This run uses the ASAP7 PDK with modified .lib files. The gates' delay, capacitance and power values were changed, so the results differ from those of the original ASAP7. The other PDK files (.lef, .gds, wire RC) are unchanged.

**src/rtl/deserializer.sv**
```systemverilog
// Serial-to-parallel receiver: packs MSB-first valid-qualified bits into DATA_W-bit words with a bit count.
// Optional idle flush of partial words when DESER_TIMEOUT_EN is defined.
module deserializer #(
    parameter int DATA_W  = 16,
    parameter int MOD_W   = $clog2(DATA_W) + 1,
    parameter int TIMEOUT = 32
) (
    input  logic              clk_i,
    input  logic              rst_n_i,
    input  logic              ser_data_i,
    input  logic              ser_data_val_i,
    input  logic              ser_last_i,
    output logic [DATA_W-1:0] deser_data_o,
    output logic [MOD_W-1:0]  deser_data_mod_o,
    output logic              deser_data_val_o,
    output logic              busy_o,
    output logic              timeout_o
);

    localparam logic [DATA_W-1:0] TOP_BIT = {1'b1, {(DATA_W-1){1'b0}}};
    localparam logic [MOD_W-1:0]  FULL    = MOD_W'(DATA_W);

    typedef enum logic [0:0] {S_IDLE, S_COLLECT} state_e;

    state_e            state_q;
    logic [DATA_W-1:0] shift_q, shift_d;
    logic [MOD_W-1:0]  cnt_q, cnt_d;
    logic [DATA_W-1:0] bit_mask;
    logic              done;
    logic              flush;

    logic [DATA_W-1:0] data_q;
    logic [MOD_W-1:0]  mod_q;
    logic              val_q;
    logic              busy_q;
    logic              to_q;

`ifdef DESER_TIMEOUT_EN
    localparam int              IDLE_W    = $clog2(TIMEOUT + 1);
    localparam logic [IDLE_W-1:0] IDLE_LAST = IDLE_W'(TIMEOUT - 1);
    logic [IDLE_W-1:0] idle_q;
`else
    logic unused_timeout;
    assign unused_timeout = TIMEOUT[0];
`endif

    // Unfilled LSBs of shift_q are always zero, so a bit is placed by OR-ing a walking mask.
    always_comb begin
        bit_mask = TOP_BIT >> cnt_q;
        shift_d  = shift_q;
        if (ser_data_i) shift_d = shift_q | bit_mask;
        cnt_d = cnt_q + 1'b1;
        done  = ser_data_val_i && (ser_last_i || (cnt_d == FULL));
        flush = 1'b0;
`ifdef DESER_TIMEOUT_EN
        // A valid bit on the would-be timeout cycle takes priority over the flush.
        flush = (state_q == S_COLLECT) && !ser_data_val_i && (idle_q == IDLE_LAST);
`endif
    end

    always_ff @(posedge clk_i or negedge rst_n_i) begin
        if (!rst_n_i) begin
            state_q <= S_IDLE;
            shift_q <= '0;
            cnt_q   <= '0;
            data_q  <= '0;
            mod_q   <= '0;
            val_q   <= 1'b0;
            busy_q  <= 1'b0;
            to_q    <= 1'b0;
`ifdef DESER_TIMEOUT_EN
            idle_q  <= '0;
`endif
        end else begin
            val_q <= 1'b0;
            to_q  <= 1'b0;
            case (state_q)
                S_IDLE: begin
                    if (ser_data_val_i) begin
                        if (done) begin
                            data_q  <= shift_d;
                            mod_q   <= cnt_d;
                            val_q   <= 1'b1;
                            shift_q <= '0;
                            cnt_q   <= '0;
                        end else begin
                            shift_q <= shift_d;
                            cnt_q   <= cnt_d;
                            busy_q  <= 1'b1;
                            state_q <= S_COLLECT;
                        end
                    end
                end
                S_COLLECT: begin
                    if (ser_data_val_i) begin
`ifdef DESER_TIMEOUT_EN
                        idle_q <= '0;
`endif
                        if (done) begin
                            data_q  <= shift_d;
                            mod_q   <= cnt_d;
                            val_q   <= 1'b1;
                            shift_q <= '0;
                            cnt_q   <= '0;
                            busy_q  <= 1'b0;
                            state_q <= S_IDLE;
                        end else begin
                            shift_q <= shift_d;
                            cnt_q   <= cnt_d;
                        end
                    end else if (flush) begin
                        data_q  <= shift_q;
                        mod_q   <= cnt_q;
                        val_q   <= 1'b1;
                        to_q    <= 1'b1;
                        shift_q <= '0;
                        cnt_q   <= '0;
                        busy_q  <= 1'b0;
                        state_q <= S_IDLE;
`ifdef DESER_TIMEOUT_EN
                        idle_q  <= '0;
`endif
                    end else begin
`ifdef DESER_TIMEOUT_EN
                        idle_q <= idle_q + 1'b1;
`endif
                    end
                end
                default: state_q <= S_IDLE;
            endcase
        end
    end

    assign deser_data_o     = data_q;
    assign deser_data_mod_o = mod_q;
    assign deser_data_val_o = val_q;
    assign busy_o           = busy_q;
`ifdef DESER_TIMEOUT_EN
    assign timeout_o        = to_q;
`else
    assign timeout_o        = 1'b0;
`endif

endmodule

```
**config.mk**
```make
export PLATFORM = asap7
export DESIGN_NAME = deserializer
export DESIGN_NICKNAME = d
export VERILOG_FILES = /design/src/rtl/deserializer.sv
export SDC_FILE = /design/constraint.sdc
export NUM_CORES = 1
export LEC_CHECK = 0
export BUFFER_PORTS_ARGS = -buffer_cell BUFx4_ASAP7_75t_R
export CAP_MARGIN = 20
export CORE_MARGIN = 1
export CORE_UTILIZATION = 48
export CORNER = WC
export CTS_BUF_LIST = BUFx2_ASAP7_75t_R
export DETAILED_ROUTE_END_ITERATION = 8
export GPL_TIMING_DRIVEN = 0
export PLACE_DENSITY = 0.81
export SETUP_SLACK_MARGIN = 50.0
export SYNTH_ARGS = -nofsm -noshare
export SYNTH_HDL_FRONTEND = slang
export SYNTH_SLANG_ARGS = --single-unit
export WC_NLDM_LIB_FILES = /design/modified/asap7sc7p5t_AO_RVT_SS_nldm_211120.lib /design/modified/asap7sc7p5t_INVBUF_RVT_SS_nldm_220122.lib /design/modified/asap7sc7p5t_OA_RVT_SS_nldm_211120.lib /design/modified/asap7sc7p5t_SIMPLE_RVT_SS_nldm_211120.lib /design/modified/asap7sc7p5t_SEQ_RVT_SS_nldm_220123.lib
```
**constraint.sdc**
```tcl
# times in ps, capacitances in fF
create_clock -name clk_i -period 500 [get_ports clk_i]
set_clock_uncertainty 20 [all_clocks]
set_input_delay 100 -clock clk_i [delete_from_list [all_inputs] [get_ports clk_i]]
set_output_delay 100 -clock clk_i [all_outputs]
set_load 2 [all_outputs]
```
**asap7_excerpts/config.mk**
```make
# From asap7/config.mk (excerpt)
# The design's config.mk overrides what is set with ?=.
export DONT_USE_CELLS          = *x1p*_ASAP7* *xp*_ASAP7*
export DONT_USE_CELLS          += SDF* ICG*
export PLACE_DENSITY ?= 0.60
export MIN_ROUTING_LAYER       ?= M2
export MIN_CLK_ROUTING_LAYER   ?= M4
export MAX_ROUTING_LAYER       ?= M7
```
**asap7_excerpts/tech.lef**
```lef
# From asap7/lef/asap7_tech_1x_201209.lef (excerpt)
LAYER M1
  TYPE ROUTING ;
  DIRECTION VERTICAL ;
  PITCH 0.036 ;
  WIDTH 0.018 ;
END M1
LAYER M2
  TYPE ROUTING ;
  DIRECTION HORIZONTAL ;
  WIDTH 0.018 ;
  PITCH 0.045 0.036 ;
END M2
LAYER M3
  TYPE ROUTING ;
  DIRECTION VERTICAL ;
  PITCH 0.036 ;
  WIDTH 0.018 ;
END M3
LAYER M4
  TYPE ROUTING ;
  DIRECTION HORIZONTAL ;
  PITCH 0.048 ;
  WIDTH 0.024 ;
END M4
LAYER M5
  TYPE ROUTING ;
  DIRECTION VERTICAL ;
  PITCH 0.048 ;
  WIDTH 0.024 ;
END M5
LAYER M6
  TYPE ROUTING ;
  DIRECTION HORIZONTAL ;
  PITCH 0.064 ;
  WIDTH 0.032 ;
END M6
LAYER M7
  TYPE ROUTING ;
  DIRECTION VERTICAL ;
  PITCH 0.064 ;
  WIDTH 0.032 ;
  TYPE ROUTING ;
  DIRECTION VERTICAL ;
END M7
# From asap7/lef/asap7sc7p5t_28_R_1x_220121a.lef (excerpt)
SITE asap7sc7p5t
  CLASS CORE ;
  SIZE 0.054 BY 0.270 ;
END asap7sc7p5t
```
**asap7_excerpts/setRC.tcl**
```tcl
# From asap7/setRC.tcl (excerpt)
# Resistance in kohm and capacitance in fF, per um of wire. Final timing uses extracted values instead.
set_layer_rc -layer M2 -resistance 4.62311E-02 -capacitance 1.84542E-01
set_layer_rc -layer M3 -resistance 3.63251E-02 -capacitance 1.53955E-01
set_layer_rc -layer M4 -resistance 2.03083E-02 -capacitance 1.89434E-01
set_layer_rc -layer M5 -resistance 1.93005E-02 -capacitance 1.71593E-01
set_layer_rc -layer M6 -resistance 1.18619E-02 -capacitance 1.76146E-01
set_layer_rc -layer M7 -resistance 1.25311E-02 -capacitance 1.47030E-01
set_wire_rc -signal -resistance 3.23151E-02 -capacitance 1.73323E-01
set_wire_rc -clock -resistance 5.13971E-02 -capacitance 1.44549E-01
```
**asap7_excerpts/modified/cells.lib**
```liberty
/* Modified .lib (not the original ASAP7 values) */
/* An excerpt, not the whole library; the values are the modified ones that the flow read. It holds,
   for a selection of cell families, the type with the most instances after synthesis (run 1). It
   also covers part of the worst setup path after layout (run 1). Delay tables are given for some
   arcs of that path, cut to the rows and columns near its slews and loads. Further tables are
   examples, with their first few index points only. Units and nominal conditions, the same in each
   file, are given once. Other cells, attributes and tables are omitted. */
/* /design/modified/asap7sc7p5t_AO_RVT_SS_nldm_211120.lib (modified) */
library (asap7sc7p5t_AO_RVT_SS_nldm_211120) {
  delay_model : table_lookup;
  capacitive_load_unit (1,ff);
  leakage_power_unit : "1pW";
  time_unit : "1ps";
  voltage_unit : "1V";
  nom_voltage : 0.63;
  lu_table_template (delay_template_7x7_x1) {
    variable_1 : input_net_transition;
    variable_2 : total_output_net_capacitance;
  }
  power_lut_template (power_template_7x7_x1) {
    variable_1 : input_transition_time;
    variable_2 : total_output_net_capacitance;
  }
  cell (AOI21x1_ASAP7_75t_R) {
    area : 0.11664;
    leakage_power () {
      value : 3527.1;
    }
    pin (Y) {
      direction : output;
      function : "(!A1 * !B) + (!A2 * !B)";
      timing () {
        related_pin : "A1";
        timing_sense : negative_unate;
        timing_type : combinational;
        cell_rise (delay_template_7x7_x1) {
          index_1 ("5, 10, 20");
          index_2 ("0.36, 0.72");
          values ( \
            "8.06982, 9.71681", \
            "8.86638, 10.5254", \
            "10.3739, 12.1139" \
          );
        }
      }
      internal_power () {
        related_pin : "B";
        when : "(!A1 * !A2)";
        rise_power (power_template_7x7_x1) {
          index_1 ("5, 10, 20");
          index_2 ("0.36, 0.72, 1.44");
          values ( \
            "0.130424, 0.132021, 0.133574", \
            "0.128176, 0.129023, 0.131221", \
            "0.125582, 0.126416, 0.127387" \
          );
        }
      }
    }
    pin (A1) {
      direction : input;
      capacitance : 1.02945;
      rise_capacitance : 1.02081;
      fall_capacitance : 1.02945;
    }
    pin (A2) {
      direction : input;
      capacitance : 0.885352;
      rise_capacitance : 0.885352;
      fall_capacitance : 0.883103;
    }
    pin (B) {
      direction : input;
      capacitance : 1.06635;
      rise_capacitance : 1.06635;
      fall_capacitance : 1.06424;
    }
  }
}
/* /design/modified/asap7sc7p5t_INVBUF_RVT_SS_nldm_220122.lib (modified) */
library (asap7sc7p5t_INVBUF_RVT_SS_nldm_211120) {
  lu_table_template (delay_template_7x7_x1) {
    variable_1 : input_net_transition;
    variable_2 : total_output_net_capacitance;
  }
  cell (BUFx12f_ASAP7_75t_R) {
    area : 0.26244;
    leakage_power () {
      value : 14257.4;
    }
    pin (Y) {
      direction : output;
      function : "A";
      timing () {
        related_pin : "A";
        timing_sense : positive_unate;
        timing_type : combinational;
        cell_fall (delay_template_7x7_x1) {
          index_1 ("10, 20");
          index_2 ("5.76, 11.52");
          values ( \
            "21.1638, 24.0443", \
            "24.1192, 27.0083" \
          );
        }
      }
    }
    pin (A) {
      direction : input;
      capacitance : 2.61095;
      rise_capacitance : 2.61095;
      fall_capacitance : 2.60978;
    }
  }
  cell (INVx1_ASAP7_75t_R) {
    area : 0.04374;
    leakage_power () {
      value : 1011.24;
    }
    pin (Y) {
      direction : output;
      function : "!A";
    }
    pin (A) {
      direction : input;
      capacitance : 0.601917;
      rise_capacitance : 0.601917;
      fall_capacitance : 0.601236;
    }
  }
  cell (INVx8_ASAP7_75t_R) {
    area : 0.1458;
    pin (Y) {
      direction : output;
      function : "!A";
      timing () {
        related_pin : "A";
        timing_sense : negative_unate;
        timing_type : combinational;
        cell_rise (delay_template_7x7_x1) {
          index_1 ("10, 20");
          index_2 ("5.76, 11.52");
          values ( \
            "7.76616, 11.1017", \
            "10.1806, 13.6338" \
          );
        }
      }
    }
    pin (A) {
      direction : input;
      capacitance : 4.44485;
      rise_capacitance : 4.44471;
      fall_capacitance : 4.44485;
    }
  }
}
/* /design/modified/asap7sc7p5t_OA_RVT_SS_nldm_211120.lib (modified) */
library (asap7sc7p5t_OA_RVT_SS_nldm_211120) {
  lu_table_template (delay_template_7x7_x1) {
    variable_1 : input_net_transition;
    variable_2 : total_output_net_capacitance;
  }
  power_lut_template (power_template_7x7_x1) {
    variable_1 : input_transition_time;
    variable_2 : total_output_net_capacitance;
  }
  cell (OA21x2_ASAP7_75t_R) {
    area : 0.10206;
    leakage_power () {
      value : 3344.21;
    }
    pin (Y) {
      direction : output;
      function : "(A1 * B) + (A2 * B)";
      timing () {
        related_pin : "A1";
        timing_sense : positive_unate;
        timing_type : combinational;
        cell_fall (delay_template_7x7_x1) {
          index_1 ("40, 80");
          index_2 ("1.44, 2.88");
          values ( \
            "27.2267, 30.4429", \
            "31.9274, 35.326" \
          );
        }
      }
      internal_power () {
        related_pin : "B";
        when : "(!A1 * A2)";
        rise_power (power_template_7x7_x1) {
          index_1 ("5, 10, 20");
          index_2 ("1.44, 2.88");
          values ( \
            "0.0908516, 0.0948427", \
            "0.0895805, 0.0934309", \
            "0.0874335, 0.0909203" \
          );
        }
      }
    }
    pin (A1) {
      direction : input;
      capacitance : 0.564306;
      rise_capacitance : 0.559164;
      fall_capacitance : 0.564306;
    }
    pin (A2) {
      direction : input;
      capacitance : 0.597216;
      rise_capacitance : 0.597216;
      fall_capacitance : 0.59636;
    }
    pin (B) {
      direction : input;
      capacitance : 0.584769;
      rise_capacitance : 0.584769;
      fall_capacitance : 0.578102;
    }
  }
}
/* /design/modified/asap7sc7p5t_SIMPLE_RVT_SS_nldm_211120.lib (modified) */
library (asap7sc7p5t_SIMPLE_RVT_SS_nldm_211120) {
  lu_table_template (delay_template_7x7_x1) {
    variable_1 : input_net_transition;
    variable_2 : total_output_net_capacitance;
  }
  cell (AND3x1_ASAP7_75t_R) {
    area : 0.08748;
    leakage_power () {
      value : 1417.33;
    }
    pin (Y) {
      direction : output;
      function : "(A * B * C)";
      timing () {
        related_pin : "A";
        timing_sense : positive_unate;
        timing_type : combinational;
        cell_rise (delay_template_7x7_x1) {
          index_1 ("5, 10");
          index_2 ("0.72, 1.44");
          values ( \
            "30.0976, 35.5728", \
            "31.2337, 36.6766" \
          );
        }
      }
    }
    pin (A) {
      direction : input;
      capacitance : 0.768135;
      rise_capacitance : 0.765864;
      fall_capacitance : 0.768135;
    }
    pin (B) {
      direction : input;
      capacitance : 0.715586;
      rise_capacitance : 0.715586;
      fall_capacitance : 0.702778;
    }
    pin (C) {
      direction : input;
      capacitance : 0.71448;
      rise_capacitance : 0.71448;
      fall_capacitance : 0.699196;
    }
  }
  cell (NAND2x1_ASAP7_75t_R) {
    area : 0.08748;
    leakage_power () {
      value : 1468.66;
    }
    pin (Y) {
      direction : output;
      function : "(!A) + (!B)";
      timing () {
        related_pin : "A";
        timing_sense : negative_unate;
        timing_type : combinational;
        cell_rise (delay_template_7x7_x1) {
          index_1 ("5, 10");
          index_2 ("0.72, 1.44, 2.88");
          values ( \
            "9.81253, 12.9239, 19.0157", \
            "10.8904, 14.0285, 20.1455" \
          );
        }
      }
    }
    pin (A) {
      direction : input;
      capacitance : 1.27636;
      rise_capacitance : 1.27636;
      fall_capacitance : 1.23154;
    }
    pin (B) {
      direction : input;
      capacitance : 1.27573;
      rise_capacitance : 1.27561;
      fall_capacitance : 1.27573;
    }
  }
  cell (NOR2x1_ASAP7_75t_R) {
    area : 0.08748;
    leakage_power () {
      value : 1636.56;
    }
    pin (Y) {
      direction : output;
      function : "(!A * !B)";
      timing () {
        related_pin : "A";
        timing_sense : negative_unate;
        timing_type : combinational;
        cell_rise (delay_template_7x7_x1) {
          index_1 ("5, 10, 20");
          index_2 ("0.72, 1.44");
          values ( \
            "9.62184, 12.8304", \
            "10.748, 13.9804", \
            "12.6975, 15.954" \
          );
        }
      }
    }
    pin (A) {
      direction : input;
      capacitance : 1.11884;
      rise_capacitance : 1.08658;
      fall_capacitance : 1.11884;
    }
    pin (B) {
      direction : input;
      capacitance : 1.13723;
      rise_capacitance : 1.13723;
      fall_capacitance : 1.13518;
    }
  }
  cell (OR3x1_ASAP7_75t_R) {
    area : 0.08748;
    leakage_power () {
      value : 2103.05;
    }
    pin (Y) {
      direction : output;
      function : "(A) + (B) + (C)";
    }
    pin (A) {
      direction : input;
      capacitance : 0.724916;
      rise_capacitance : 0.724916;
      fall_capacitance : 0.723939;
    }
    pin (B) {
      direction : input;
      capacitance : 0.674392;
      rise_capacitance : 0.665688;
      fall_capacitance : 0.674392;
    }
    pin (C) {
      direction : input;
      capacitance : 0.67508;
      rise_capacitance : 0.663287;
      fall_capacitance : 0.67508;
    }
  }
  cell (OR4x1_ASAP7_75t_R) {
    area : 0.10206;
    pin (Y) {
      direction : output;
      function : "(A) + (B) + (C) + (D)";
      timing () {
        related_pin : "D";
        timing_sense : positive_unate;
        timing_type : combinational;
        cell_fall (delay_template_7x7_x1) {
          index_1 ("10, 20");
          index_2 ("1.44, 2.88, 5.76");
          values ( \
            "44.3117, 51.2794, 62.8187", \
            "45.5558, 52.5214, 64.0583" \
          );
        }
      }
    }
    pin (A) {
      direction : input;
      capacitance : 0.731264;
      rise_capacitance : 0.731264;
      fall_capacitance : 0.727544;
    }
    pin (B) {
      direction : input;
      capacitance : 0.673042;
      rise_capacitance : 0.664595;
      fall_capacitance : 0.673042;
    }
    pin (C) {
      direction : input;
      capacitance : 0.667726;
      rise_capacitance : 0.65729;
      fall_capacitance : 0.667726;
    }
    pin (D) {
      direction : input;
      capacitance : 0.692929;
      rise_capacitance : 0.680184;
      fall_capacitance : 0.692929;
    }
  }
  cell (TIEHIx1_ASAP7_75t_R) {
    area : 0.04374;
    leakage_power () {
      value : 1.72664;
    }
    pin (H) {
      direction : output;
      function : "1";
    }
  }
}
/* /design/modified/asap7sc7p5t_SEQ_RVT_SS_nldm_220123.lib (modified) */
library (asap7sc7p5t_SEQ_RVT_SS_nldm_220123) {
  lu_table_template (delay_template_7x7) {
    variable_1 : input_net_transition;
    variable_2 : total_output_net_capacitance;
  }
  power_lut_template (passive_power_template_7x1) {
    variable_1 : input_transition_time;
  }
  cell (DFFASRHQNx1_ASAP7_75t_R) {
    area : 0.37908;
    leakage_power () {
      value : 5205.71;
    }
    pin (QN) {
      direction : output;
      function : "IQN";
      timing () {
        related_pin : "CLK";
        timing_sense : non_unate;
        timing_type : rising_edge;
        cell_fall (delay_template_7x7) {
          index_1 ("20, 40, 80");
          index_2 ("0.72, 1.44, 2.88");
          values ( \
            "47.2335, 52.3763, 60.1882", \
            "51.0314, 56.1737, 63.9909", \
            "57.09, 62.2523, 70.07" \
          );
        }
      }
    }
    pin (CLK) {
      direction : input;
      capacitance : 0.451341;
      rise_capacitance : 0.451341;
      fall_capacitance : 0.450732;
      internal_power () {
        when : "(!D * !RESETN * !SETN * !QN)";
        rise_power (passive_power_template_7x1) {
          index_1 ("5, 10");
          values ( \
            "0.17406, 0.172771" \
          );
        }
      }
    }
    pin (D) {
      direction : input;
      capacitance : 0.548923;
      rise_capacitance : 0.548923;
      fall_capacitance : 0.542561;
    }
    pin (RESETN) {
      direction : input;
      capacitance : 0.732186;
      rise_capacitance : 0.732186;
      fall_capacitance : 0.729109;
    }
    pin (SETN) {
      direction : input;
      capacitance : 1.06747;
      rise_capacitance : 1.06747;
      fall_capacitance : 1.06694;
    }
    ff (IQN,IQNN) {
      clear : "!SETN";
      clocked_on : "CLK";
      next_state : "!D";
      preset : "!RESETN";
    }
  }
}
```
The following results are with the modified .lib, not the original.
# == Word level (Yosys, flattened, before mapping) ==
# Index checks and enable logic that the tools add are counted.
# classes
n_reduce_logical,4
shift,1
n_eq_ne,5
bitwise_logic,2
mux,20
add_sub_neg,1
# ops
operator,n
$mux 16,5
$mux 5,4
$or 16x16->16,1
$shr 16x5->16 const A,1
$mux 1,9
$ne 2x2->1 const B,3
$add 5x1->5 const B,1
$eq 5x5->1 const B,1
$pmux 1 s2,2
$reduce_and 4->1,1
$ne 2x1->1 const B,1
$reduce_and 2->1,1
$logic_and 1x1->1,1
$logic_or 1x1->1,1
$not 1->1,1
# totals
input_bits,5
reg_bits,45
word_cells,40
output_inout_bits,24

# == Depth between registers and ports, before layout ==
# Gate-level depths: netlist (run 1).
# depth
depth_word,7
depth_mapped,8
mapped_depth_nobuf,5

# == Worst setup path before layout (run 1) ==
# No wires, ideal clock.
# synth_path
kind,input to register
from,in ser_data_val_i
to,reg data_q[10] (netlist: deser_data_o[10])
slack_ps,181.7
arrival_ps,279.2
cell_stages,8
path_buffers,3
setup_time_ps,19.0
required_time_ps,461.0
path_cell_list,BUFx2 -> NAND2x1 -> OA21x2 -> BUFx12f -> INVx8 -> BUFx3 -> OA211x2 -> AOI21x1
# synth_via
elab_chain_cells,2
# synth_rtl
item,line,rtl
"start, declared",11,"input logic ser_data_val_i,"
$logic_and 1x1->1,53,done = ser_data_val_i && (ser_last_i || (cnt_d == FULL));
$reduce_and 2->1 (no source line) (*),n/a,
"end signal, assigned",81,data_q <= shift_d;
"end signal, assigned",100,data_q <= shift_d;
"end signal, assigned",112,data_q <= shift_q;
"end, declared",32,logic [DATA_W-1:0] data_q;
# Mark *: on every way between the ends. The rest lies on a longest branch, timed or not.
# A chain may end at the register's enable or synchronous reset.

# == Worst setup path after layout (run 1) ==
# layout_path
from,reg cnt_q[3]
to,reg val_q (netlist: deser_data_val_o)
# layout_via
elab_chain_cells,6
# layout_rtl
item,line,rtl
"start, declared",27,"logic [MOD_W-1:0] cnt_q, cnt_d;"
"start signal, assigned",88,cnt_q <= cnt_d;
"start signal, assigned",109,cnt_q <= cnt_d;
$add 5x1->5,52,cnt_d = cnt_q + 1'b1;
$eq 5x5->1,53,
$logic_or 1x1->1,53,
$logic_and 1x1->1,53,
$mux 1,"80, 99",
$mux 1,"79, 95",
"end signal, assigned",75,val_q <= 1'b0;
"end signal, assigned",83,val_q <= 1'b1;
"end signal, assigned",102,val_q <= 1'b1;
"end, declared",34,logic val_q;
# Every way passes these cells.

# == Use of the excerpt's cells after synthesis (run 1) ==
# synth_cell_usage
cell_type,n,area_um2
DFFASRHQNx1,45,17.059
INVx1,34,1.487
AOI21x1,18,2.100
OA21x2,18,1.837
AND3x1,8,0.700
NAND2x1,8,0.700
NOR2x1,8,0.700
OR3x1,8,0.700
BUFx12f,3,0.787
INVx8,1,0.146
OR4x1,1,0.102
TIEHIx1,1,0.044
types not in the excerpt (12),57,6.007
total,210,32.368

# == Worst setup path after layout (run 1), arc by arc ==
# With extracted wires. A load is pins plus wire; the timer also models wire resistance, so a delay can differ from the table's value at that load.
# layout_path_start
kind,register to register
launch_clock_arrival_ps,69.1
# layout_arcs
cell_type,arc,edge_in_out,input_wire_delay_ps,in_slew_ps,fanout,load_fF,arc_delay_ps
DFFASRHQNx1,CLK -> QN,rise -> fall,0.0,53.8,1,1.40,57.9
BUFx6f,A -> Y,fall -> fall,0.1,24.2,8,6.91,28.6
OR4x1,D -> Y,fall -> fall,0.7,16.4,6,5.06,60.4
OA21x2,A1 -> Y,fall -> fall,0.7,47.6,1,2.62,30.7
BUFx12f,A -> Y,fall -> fall,0.1,14.9,8,11.47,24.3
INVx8,A -> Y,fall -> rise,2.7,17.9,7,7.83,10.7
BUFx12f,A -> Y,rise -> rise,0.4,13.6,10,12.46,22.7
BUFx12f,A -> Y,rise -> rise,2.5,20.9,10,19.30,28.1
# layout_capture
arrival_ps,343.0
required_time_ps,530.9
slack_ps,187.9

The following results are with the modified .lib, not the original.
==> results.json, run 1 <==
{
  "outcome": "finished clean",
  "gp_congestion": 0.513,
  "powerDensity_mw_per_mm2": 3550,
  "grt_pass1_wl_um": 921,
  "core_um2": 66.0,
  "netlist_instances": 210,
  "relSlewSlack": 0.552,
  "initial_core_util": 0.490,
  "hold_viol": 0,
  "holdBufCountCts": 0,
  "drive_gt1_frac": 0.323,
  "hpwl_um": 401,
  "synth_flop_cell": "DFFASRHQNx1",
  "dieHeight_um": 10.2,
  "ys_types": 24,
  "cts_tree": "done",
  "cp.required_ps": 531,
  "cp_max_fo": 10,
  "crit_chain": "BUFx6f, OR4x1, OA21x2, BUFx12f, INVx8, BUFx12f, BUFx12f",
  "yosys_warnings": 1,
  "drv_slew": 0,
  "synth.most_common_cell": "DFFASRHQNx1",
  "h-tree-depth": 2,
  "dieArea_um2": 104,
  "ios": 29,
  "synth_common_cells": "45 x DFFASRHQNx1, 34 x INVx1, 18 x AOI21x1, 18 x OA21x2",
  "vias": 2075,
  "grt_overflow": 0,
  "cts_max_path_buffers": 2,
  "std_cell_rows": 30,
  "worst-setup-path-type": "flip-flop to flip-flop",
  "fmaxAchievable_mhz": 3200,
  "end_kind": "flip-flop",
  "rsz0062_at_grt": "false",
  "period_needed_ps": 312,
  "grt_max_degree": 46,
  "wl_m2_um": 201,
  "die_x_um": 10.2,
  "final_area_um2": 39.3,
  "maxCapViolations": 0,
  "hold_class": "flip-flop to flip-flop",
  "diodes": 0,
  "io_buffers": 26,
  "track_usage": 0.0697,
  "synth_seq_cells": 45,
  "synth_top_area_share": 0.527,
  "synthTopCellsByArea": "DFFASRHQNx1 53%, AOI21x1 6.5%, OA21x2 5.7%",
  "crit_path_start_kind": "flip-flop",
  "timing.final.crit_share": 0.624,
  "cp_slowest_cell": "OR4x1",
  "postRouteAntennaNets": 0,
  "clockRootBuffer": "BUFx2",
  "yosysSeqAreaShare": 0.527,
  "drtIter0Drc": 32,
  "critPathMaxStageDelay_ps": 60,
  "post_cts_resized": 0,
  "post-cts-setup-buffers": 0,
  "postPlaceCellArea_um2": 38.7,
  "clkTransAtPathRegs_ps": 58,
  "finalSetupViolCount": 0,
  "preCtsSetupSlack_ps": 166,
  "worstPathArrival_ps": 343,
  "area_delta_synth_final_pct": 21.3,
  "tns_ps": 0,
  "layout.nets": 292,
  "vias_per_cell": 5.96,
  "setup_slack_ps": 188,
  "leakagePower_nw": 538,
  "async_flop_share": 1.00,
  "m3_length_um": 273,
  "syn_avg_cell_area_um2": 0.154,
  "critPathMostFrequentCell": "BUFx12f",
  "yosysTopAreaCell": "DFFASRHQNx1",
  "power_mw": 0.139,
  "drc": 0,
  "first_global_vias": 2025,
  "cts_buffers": 5,
  "clock_sinks": 45,
  "m4_length_um": 49,
  "wl_um": 541,
  "whs_ps": 23.4,
  "drt-pass1-iter-count": 2,
  "tightest_slew_ps": 143,
  "ir_drop_mv": 1.24,
  "wire_per_inst_um": 1.55,
  "synth_area_um2": 32.4,
  "clk-insertion-delay-late_ps": 70
}
cell type report:
| class | instances | area [um^2] |
|---|---|---|
| tie cells | 46 | 2.01 |
| well taps | 60 | 1.75 |
| clock buffers | 5 | 0.365 |
| repair buffers | 26 | 2.65 |
| clock inverters | 3 | 0.204 |
| fillers | 343 | 26.8 |
| flip-flops and latches | 45 | 17.1 |
| plain buffers | 12 | 1.71 |
| multi-input cells | 116 | 11.9 |
| inverters | 35 | 1.63 |
sequential cells by signal (all words and copies together) (netlist names):
signal,flops
deser_data_val_o,1
cnt_q,5
busy_o,1
shift_q,16
deser_data_mod_o,5
state_q,1
deser_data_o,16
metal layers:
| layer | part of all wire | vias to the layer above | track usage |
|---|---|---|---|
| M1 | - | 795 | - |
| M3 | 0.50 | 123 | 0.143 |
| M5 | 0.031 | 0 | 0.0196 |
| M6 | 0 | 0 | 0 |
| M2 | 0.37 | 1137 | 0.156 |
| M4 | 0.091 | 20 | 0.0216 |
| M7 | 0 | - | 0 |
per-stage QoR:
step / utilization / cells
final: 0.594 / 348
after floorplan: - / 254
after global routing: 0.594 / 348
after global placement: 0.586 / 340
after CTS: 0.594 / 348
after detailed placement: 0.586 / 340
critical path: cells and delay by family, from the launching register on:
| kind | cells | cell delay [ps] |
|---|---|---|
| buf+inv | 5 | 115 |
| simple gates | 1 | 60 |
| flops | 1 | 58 |
| compound gates | 1 | 31 |
kinds of logic (layout without fill, tap and decap cells):
family,after synthesis,after routing,synth area share
DFF,45,45,0.527
and+or+nand+nor,51,51,0.153
other,2,46,0.00270
buffers and inverters,47,81,0.103
AOI/OAI and AO/OA,65,65,0.214
final timing paths:
kind,startpoint,to,slack (ps),cells after the start
min in group asynchronous,rst_n_i,deser_data_o[0],45,1
max reg2reg,cnt_q[3],deser_data_val_o,188,7
min reg2reg,deser_data_o[5],deser_data_o[5],23,1
max,cnt_q[3],deser_data_val_o,188,7
min,deser_data_o[5],deser_data_o[5],23,1
max in group asynchronous,rst_n_i,shift_q[9],375,1
placed cells by master, fill, tap and decap left out:
cell type | Yosys | layout
AO21x1 | 14 | 14
BUFx2 | 3 | 8
NOR2x2 | 7 | 7
INVx1 | 34 | 34
NOR2x1 | 8 | 8
OR4x1 | 1 | 1
INVx2 | 0 | 1
DFFASRHQNx1 | 45 | 45
TIELOx1 | 1 | 1
TIEHIx1 | 1 | 45
AND2x2 | 3 | 3
AND3x1 | 8 | 8
BUFx4 | 0 | 26
AND5x1 | 1 | 1
BUFx12f | 3 | 3
AND4x1 | 3 | 3
NAND2x1 | 8 | 8
BUFx6f | 3 | 3
OR3x1 | 8 | 8
INVx8 | 1 | 1
OA21x2 | 18 | 18
INVx3 | 0 | 2
OR2x2 | 4 | 4
AO22x1 | 1 | 1
BUFx3 | 3 | 3
AOI21x1 | 18 | 18
OA211x2 | 14 | 14
where the power goes:
part	switching [mW]	internal (mW)
logic	0.0256	0.0165
registers	0.00490	0.0557
clock network	0.0282	0.00771
total	0.0588	0.0799
No activity file was read; power rests on OpenSTA's default activity.
==> run 2: changes to the inputs <==
ABC_AREA = 1   (was unset)
PLACE_DENSITY = 0.83   (was 0.81)
clock period = 280 ps   (was 500 ps; I/O delays follow)
The following results are with the modified .lib, not the original.
==> run 2 against run 1 <==
Count of clock-buffer cells in the layout stayed put. Non-clock buffer count rose by 66. Via count increased by 30%. Design area up 29%. Largest power group is now combinational logic.
==> results.json, run 2 <==
{
  "postLayoutCoreUtil": 0.704,
  "cp_max_fo": 10,
  "layout.nets": 385,
  "maxCapViolations": 0,
  "track_usage": 0.0831,
  "ios": 29,
  "hold_class": "input port to async pin",
  "area_delta_synth_final_pct": 40.9,
  "hpwl_um": 468,
  "clockRootBuffer": "BUFx2",
  "cp_slowest_cell": "DFFASRHQNx1",
  "io_buffers": 26,
  "synth_common_cells": "49 x OAI21x1, 45 x DFFASRHQNx1, 35 x INVx1, 24 x NAND2x1",
  "initial_core_util": 0.499,
  "core_um2": 71.9,
  "diodes": 0,
  "syn_avg_cell_area_um2": 0.149,
  "whs_ps": 18.0,
  "clk-insertion-delay-late_ps": 73,
  "rsz0062_at_grt": "true",
  "cts_max_path_buffers": 2,
  "synth_top_area_share": 0.475,
  "first_global_vias": 2395,
  "wl_m2_um": 245,
  "crit_path_start_kind": "flip-flop",
  "synth_area_um2": 35.9,
  "yosysTopAreaCell": "DFFASRHQNx1",
  "die_x_um": 10.6,
  "drtIter0Drc": 45,
  "critPathMaxStageDelay_ps": 56,
  "dieHeight_um": 10.6,
  "drc": 0,
  "h-tree-depth": 2,
  "dieArea_um2": 113,
  "cp.required_ps": 314,
  "synth_seq_cells": 45,
  "worst-setup-path-type": "flip-flop to flip-flop",
  "drt-pass1-iter-count": 3,
  "worstPathArrival_ps": 286,
  "synth.most_common_cell": "OAI21x1",
  "relSlewSlack": 0.564,
  "netlist_instances": 241,
  "ys_types": 23,
  "clock_sinks": 45,
  "wl_um": 773,
  "power_mw": 0.273,
  "crit_chain": "BUFx6f, NOR3x2, AOI21x1, BUFx6f, NOR2x2, BUFx12f, AOI21x1",
  "grt_overflow": 0,
  "m3_length_um": 429,
  "finalSetupViolCount": 0,
  "cts_buffers": 5,
  "end_kind": "flip-flop",
  "m4_length_um": 73,
  "hold_viol": 0,
  "final_cell_mix": "56 x BUFx2, 49 x OAI21x1, 45 x DFFASRHQNx1, 45 x TIEHIx1, 40 x BUFx6f",
  "powerDensity_mw_per_mm2": 5390,
  "yosysSeqAreaShare": 0.475,
  "tightest_slew_ps": 140,
  "leakagePower_nw": 912,
  "wire_per_inst_um": 1.74,
  "vias_per_cell": 6.11,
  "fmaxAchievable_mhz": 3970,
  "gp_congestion": 0.549,
  "synth_flop_cell": "DFFASRHQNx1",
  "async_flop_share": 1.00,
  "timing.final.crit_share": 0.900,
  "drive_gt1_frac": 0.449,
  "outcome": "finished clean",
  "yosys_warnings": 1,
  "postRouteAntennaNets": 0,
  "ir_drop_mv": 2.44,
  "std_cell_rows": 31,
  "cts_tree": "done",
  "clkTransAtPathRegs_ps": 60,
  "synthTopCellsByArea": "DFFASRHQNx1 48%, OAI21x1 16%, AOI21x1 6.2%",
  "grt_pass1_wl_um": 1190,
  "grt_max_degree": 46,
  "final_common_cell": "BUFx2",
  "vias": 2705,
  "drv_slew": 0,
  "period_needed_ps": 252,
  "r2r_setup_slack_ps": 28
}
[run 2: through the flow]
stage               std cells  setup TNS (ps)  instance area [um^2]  setup WS [ps]
floorplan                 285               0                  38.0           17.5
global placement          373           -29.3                  42.5          -3.67
detailed placement        373           -36.9                  42.5          -4.88
CTS                       427               0                  49.3           35.5
global route              443               0                  50.6           25.0
finish                    443               0                  50.6           28.1
[run 2: final timing paths]
path                            start  depth (start not counted)               end
max                          cnt_q[0]                          7       shift_q[11]
min                           rst_n_i                          2  deser_data_val_o
max reg2reg                  cnt_q[0]                          7       shift_q[11]
min reg2reg                   state_q                          1           state_q
max in group asynchronous     rst_n_i                          2          cnt_q[2]
min in group clk_i         ser_data_i                          4        shift_q[0]
[run 2: worst max-delay path: cells and delay by family (launching register included)]
kind | cells | cell delay, ps
AOI/OAI and AO/OA | 2 | 29
and+or+nand+nor | 2 | 34
buffers and inverters | 3 | 86
DFF | 1 | 56
[run 2: kinds of logic after synthesis]
family	count (synthesis)	synth area share
flops	45	0.475
other cells	2	0.00244
compound gates	86	0.273
xor+xnor	3	0.0134
simple gates	53	0.149
buf+inv	52	0.0873
[run 2: report_power, final]
group	switching [mW]	internal, mW	total [mW]	leakage (nW)
Clock	0.0536	0.0150	0.0686	12.0
Sequential	0.00666	0.0867	0.0935	112
Combinational	0.0697	0.0400	0.110	788
Total	0.130	0.142	0.273	912
[run 2: final cells by class]
| cell class | instances | area [um^2] |
|---|---|---|
| buffer | 16 | 2.08 |
| clock buffer | 5 | 0.365 |
| clock inverter | 3 | 0.262 |
| fill | 288 | 21.3 |
| inverter | 36 | 2.03 |
| multi-input combinational | 142 | 16.1 |
| sequential | 45 | 17.1 |
| tap | 62 | 1.81 |
| tie | 46 | 2.01 |
| timing repair buffer | 88 | 8.88 |
[run 2: what timing repair did]
action,in CTS,in global routing
hold endpoints to repair,2,3
gates cloned,4,0
pin swaps,9,3
setup buffers,39,15
setup endpoints to repair,66,68
hold buffers,3,1
resized for setup,104,4
[run 2: routing by layer]
layer | vias up | share of wire | track usage
M1 | 994 | - | -
M2 | 1499 | 0.32 | 0.181
M3 | 186 | 0.55 | 0.181
M4 | 26 | 0.094 | 0.0159
M5 | 0 | 0.031 | 0.0244
M6 | 0 | 0 | 0
M7 | - | 0 | 0
==> run 3: changes to the inputs <==
--- a/config.mk
+++ b/config.mk
@@ -11,3 +11,3 @@
 export CORE_MARGIN = 1
-export CORE_UTILIZATION = 48
+export CORE_UTILIZATION = 35
 export CORNER = WC
@@ -16,3 +16,4 @@
 export GPL_TIMING_DRIVEN = 0
-export PLACE_DENSITY = 0.83
+export PLACE_DENSITY = 0.68
+export REMOVE_ABC_BUFFERS = 1
 export SETUP_SLACK_MARGIN = 50.0
--- a/constraint.sdc
+++ b/constraint.sdc
@@ -5,2 +5,2 @@
 set_output_delay 56 -clock clk_i [all_outputs]
-set_load 2 [all_outputs]
+set_load 0.5 [all_outputs]
The following results are with the modified .lib, not the original.
==> run 3 against run 2 <==
Combinational power shrank 9.5%. Via count shrank 8.4%. Largest cell class unchanged. Largest power group unchanged. Core utilization is 22 points lower. Total power is 7.1% lower. Global-route usage down 2.4 points. Flip-flop and latch count is the same. Wire length is 12% lower. Critical path depth unchanged. Count of clock-buffer cells in the layout stayed put. Worst setup slack gained 9.1 ps. Final cell count is 0.68% lower. Register-to-register slack better by 9 ps.
==> results.json, run 3 (synthesis gave the netlist of run 2 again) <==
{
  "outcome": "finished clean",
  "cts_tree": "done",
  "period_needed_ps": 243,
  "area_delta_synth_final_pct": 37.0,
  "hold_viol": 0,
  "setup.worst_path.start": "cnt_q[4]",
  "initial_core_util": 0.356,
  "cts_buffers": 5,
  "relSlewSlack": 0.565,
  "track_usage": 0.0596,
  "wl_um": 678,
  "dieArea_um2": 147,
  "rsz0062_at_grt": "true",
  "drive_gt1_frac": 0.407,
  "finalSetupViolCount": 0,
  "ff2ff_path_depth": 7,
  "final_cell_mix": "51 x OAI21x1, 45 x DFFASRHQNx1, 45 x TIEHIx1",
  "cp_slowest_cell": "DFFASRHQNx1",
  "wire_per_inst_um": 1.54,
  "vias_per_cell": 5.63,
  "crit_path_start_kind": "flip-flop",
  "final-instance-count-excl-fill": 440,
  "die_x_um": 12.1,
  "leakagePower_nw": 852,
  "dieHeight_um": 12.1,
  "clockRootBuffer": "BUFx2",
  "cp_max_fo": 6,
  "postRouteAntennaNets": 0,
  "timing.final.crit_share": 0.867,
  "r2r-end": "deser_data_o[7]",
  "register_area_um2": 17.1,
  "core_um2": 101,
  "clk-insertion-delay-late_ps": 69,
  "hold_class": "input port to async pin",
  "clock_sinks": 45,
  "power_mw": 0.253,
  "cp.required_ps": 312,
  "diodes": 0,
  "critPathMaxStageDelay_ps": 70,
  "r2r_setup_slack_ps": 37,
  "std_cell_rows": 37,
  "ir_drop_mv": 2.29,
  "cts_max_path_buffers": 2,
  "drtIter0Drc": 34,
  "multi_input_area_um2": 16.4,
  "h-tree-depth": 2,
  "worst-setup-path-type": "flip-flop to flip-flop",
  "powerDensity_mw_per_mm2": 5150,
  "ios": 29,
  "gp_congestion": 0.540,
  "maxCapViolations": 0,
  "layout.nets": 371,
  "hpwl_um": 412,
  "fillCellCount": 545,
  "drc": 0,
  "grt_pass1_wl_um": 1150,
  "grt_overflow": 0,
  "crit_end": "deser_data_o[7]",
  "worstPathArrival_ps": 275,
  "critPathMostFrequentCell": "OAI21x1",
  "fmaxAchievable_mhz": 4120,
  "end_kind": "flip-flop",
  "first_global_vias": 2426,
  "drt-pass1-iter-count": 3,
  "postPlaceCellArea_um2": 41.5,
  "whs_ps": 4.57,
  "io_buffers": 27,
  "vias": 2478,
  "clkTransAtPathRegs_ps": 51,
  "dpl.cell_count": 372,
  "tns_ps": 0,
  "tightest_slew_ps": 139,
  "final_area_um2": 49.2,
  "r2r-start": "cnt_q[4]",
  "grt_max_degree": 46,
  "crit_chain": "INVx2, NOR2x1, AOI21x1, BUFx6f, BUFx3, OAI21x1, OAI21x1",
  "drv_slew": 0,
  "final_common_cell": "OAI21x1"
}
## run 3: changes by cell type in the layout (fill, tap and decap cells not counted), sizes merged
cell,delta
OAI21,+2
BUF,-18
INV,-1
NOR2,+2
## run 3: timing repair
action / in CTS / in global routing
setup endpoints to repair: 67 / 67
resized for setup: 101 / 3
pin swaps: 11 / 2
hold buffers: 1 / 0
setup buffers: 42 / 13
endpoints found under the hold margin: 1 / 0
gates cloned: 5 / 0
## run 3: report_power, final
| group | internal (mW) | switching (mW) | leakage (nW) |
|---|---|---|---|
| clock | 0.0123 | 0.0474 | 7.46 |
| combinational | 0.0362 | 0.0626 | 732 |
| sequential | 0.0867 | 0.00702 | 112 |
| total | 0.135 | 0.117 | 852 |
## run 3: critical path, delay by kind of cell, from the launching register on
family                 cells  cell delay (ps)
buffers and inverters      3               78
DFF                        1               70
AOI/OAI and AO/OA          3               41
and+or+nand+nor            1               12
## run 3: worst min-delay path by stage
stage | end | from | cells after the start | slack, ps
CTS | deser_data_o[3] | rst_n_i | 1 | 6
floorplan | busy_o | rst_n_i | 0 | 20
global route | deser_data_o[3] | rst_n_i | 1 | 6
finish | deser_data_o[4] | rst_n_i | 1 | 5
global placement | state_q | state_q | 1 | 25
detailed placement | shift_q[4] | shift_q[4] | 1 | 26
## run 3: final cells by class
class,instances,share of cell area
Clock inverter,2,0.00207
Tap cell,74,0.0439
Clock buffer,5,0.00741
Multi-Input combinational cell,146,0.334
Inverter,36,0.0421
Tie cell,46,0.0409
Timing Repair Buffer,86,0.183
Sequential cell,45,0.347
## run 3: metal layers
layer,GRT usage,vias to the layer above,wire [um]
M1,-,971,-
M2,0.134,1389,260
M3,0.126,101,356
M4,0.0185,17,46
M5,0.0106,0,13
M6,0,0,0
M7,0,-,0
## run 3: metrics by stage
step,setup slack [ps],utilization
4_1_cts,39.9,0.476
3_5_place_dp,-102,0.411
5_1_grt,28.3,0.488
3_3_place_gp,-169,0.408
2_1_floorplan,-115,-
6_report,37.1,0.488
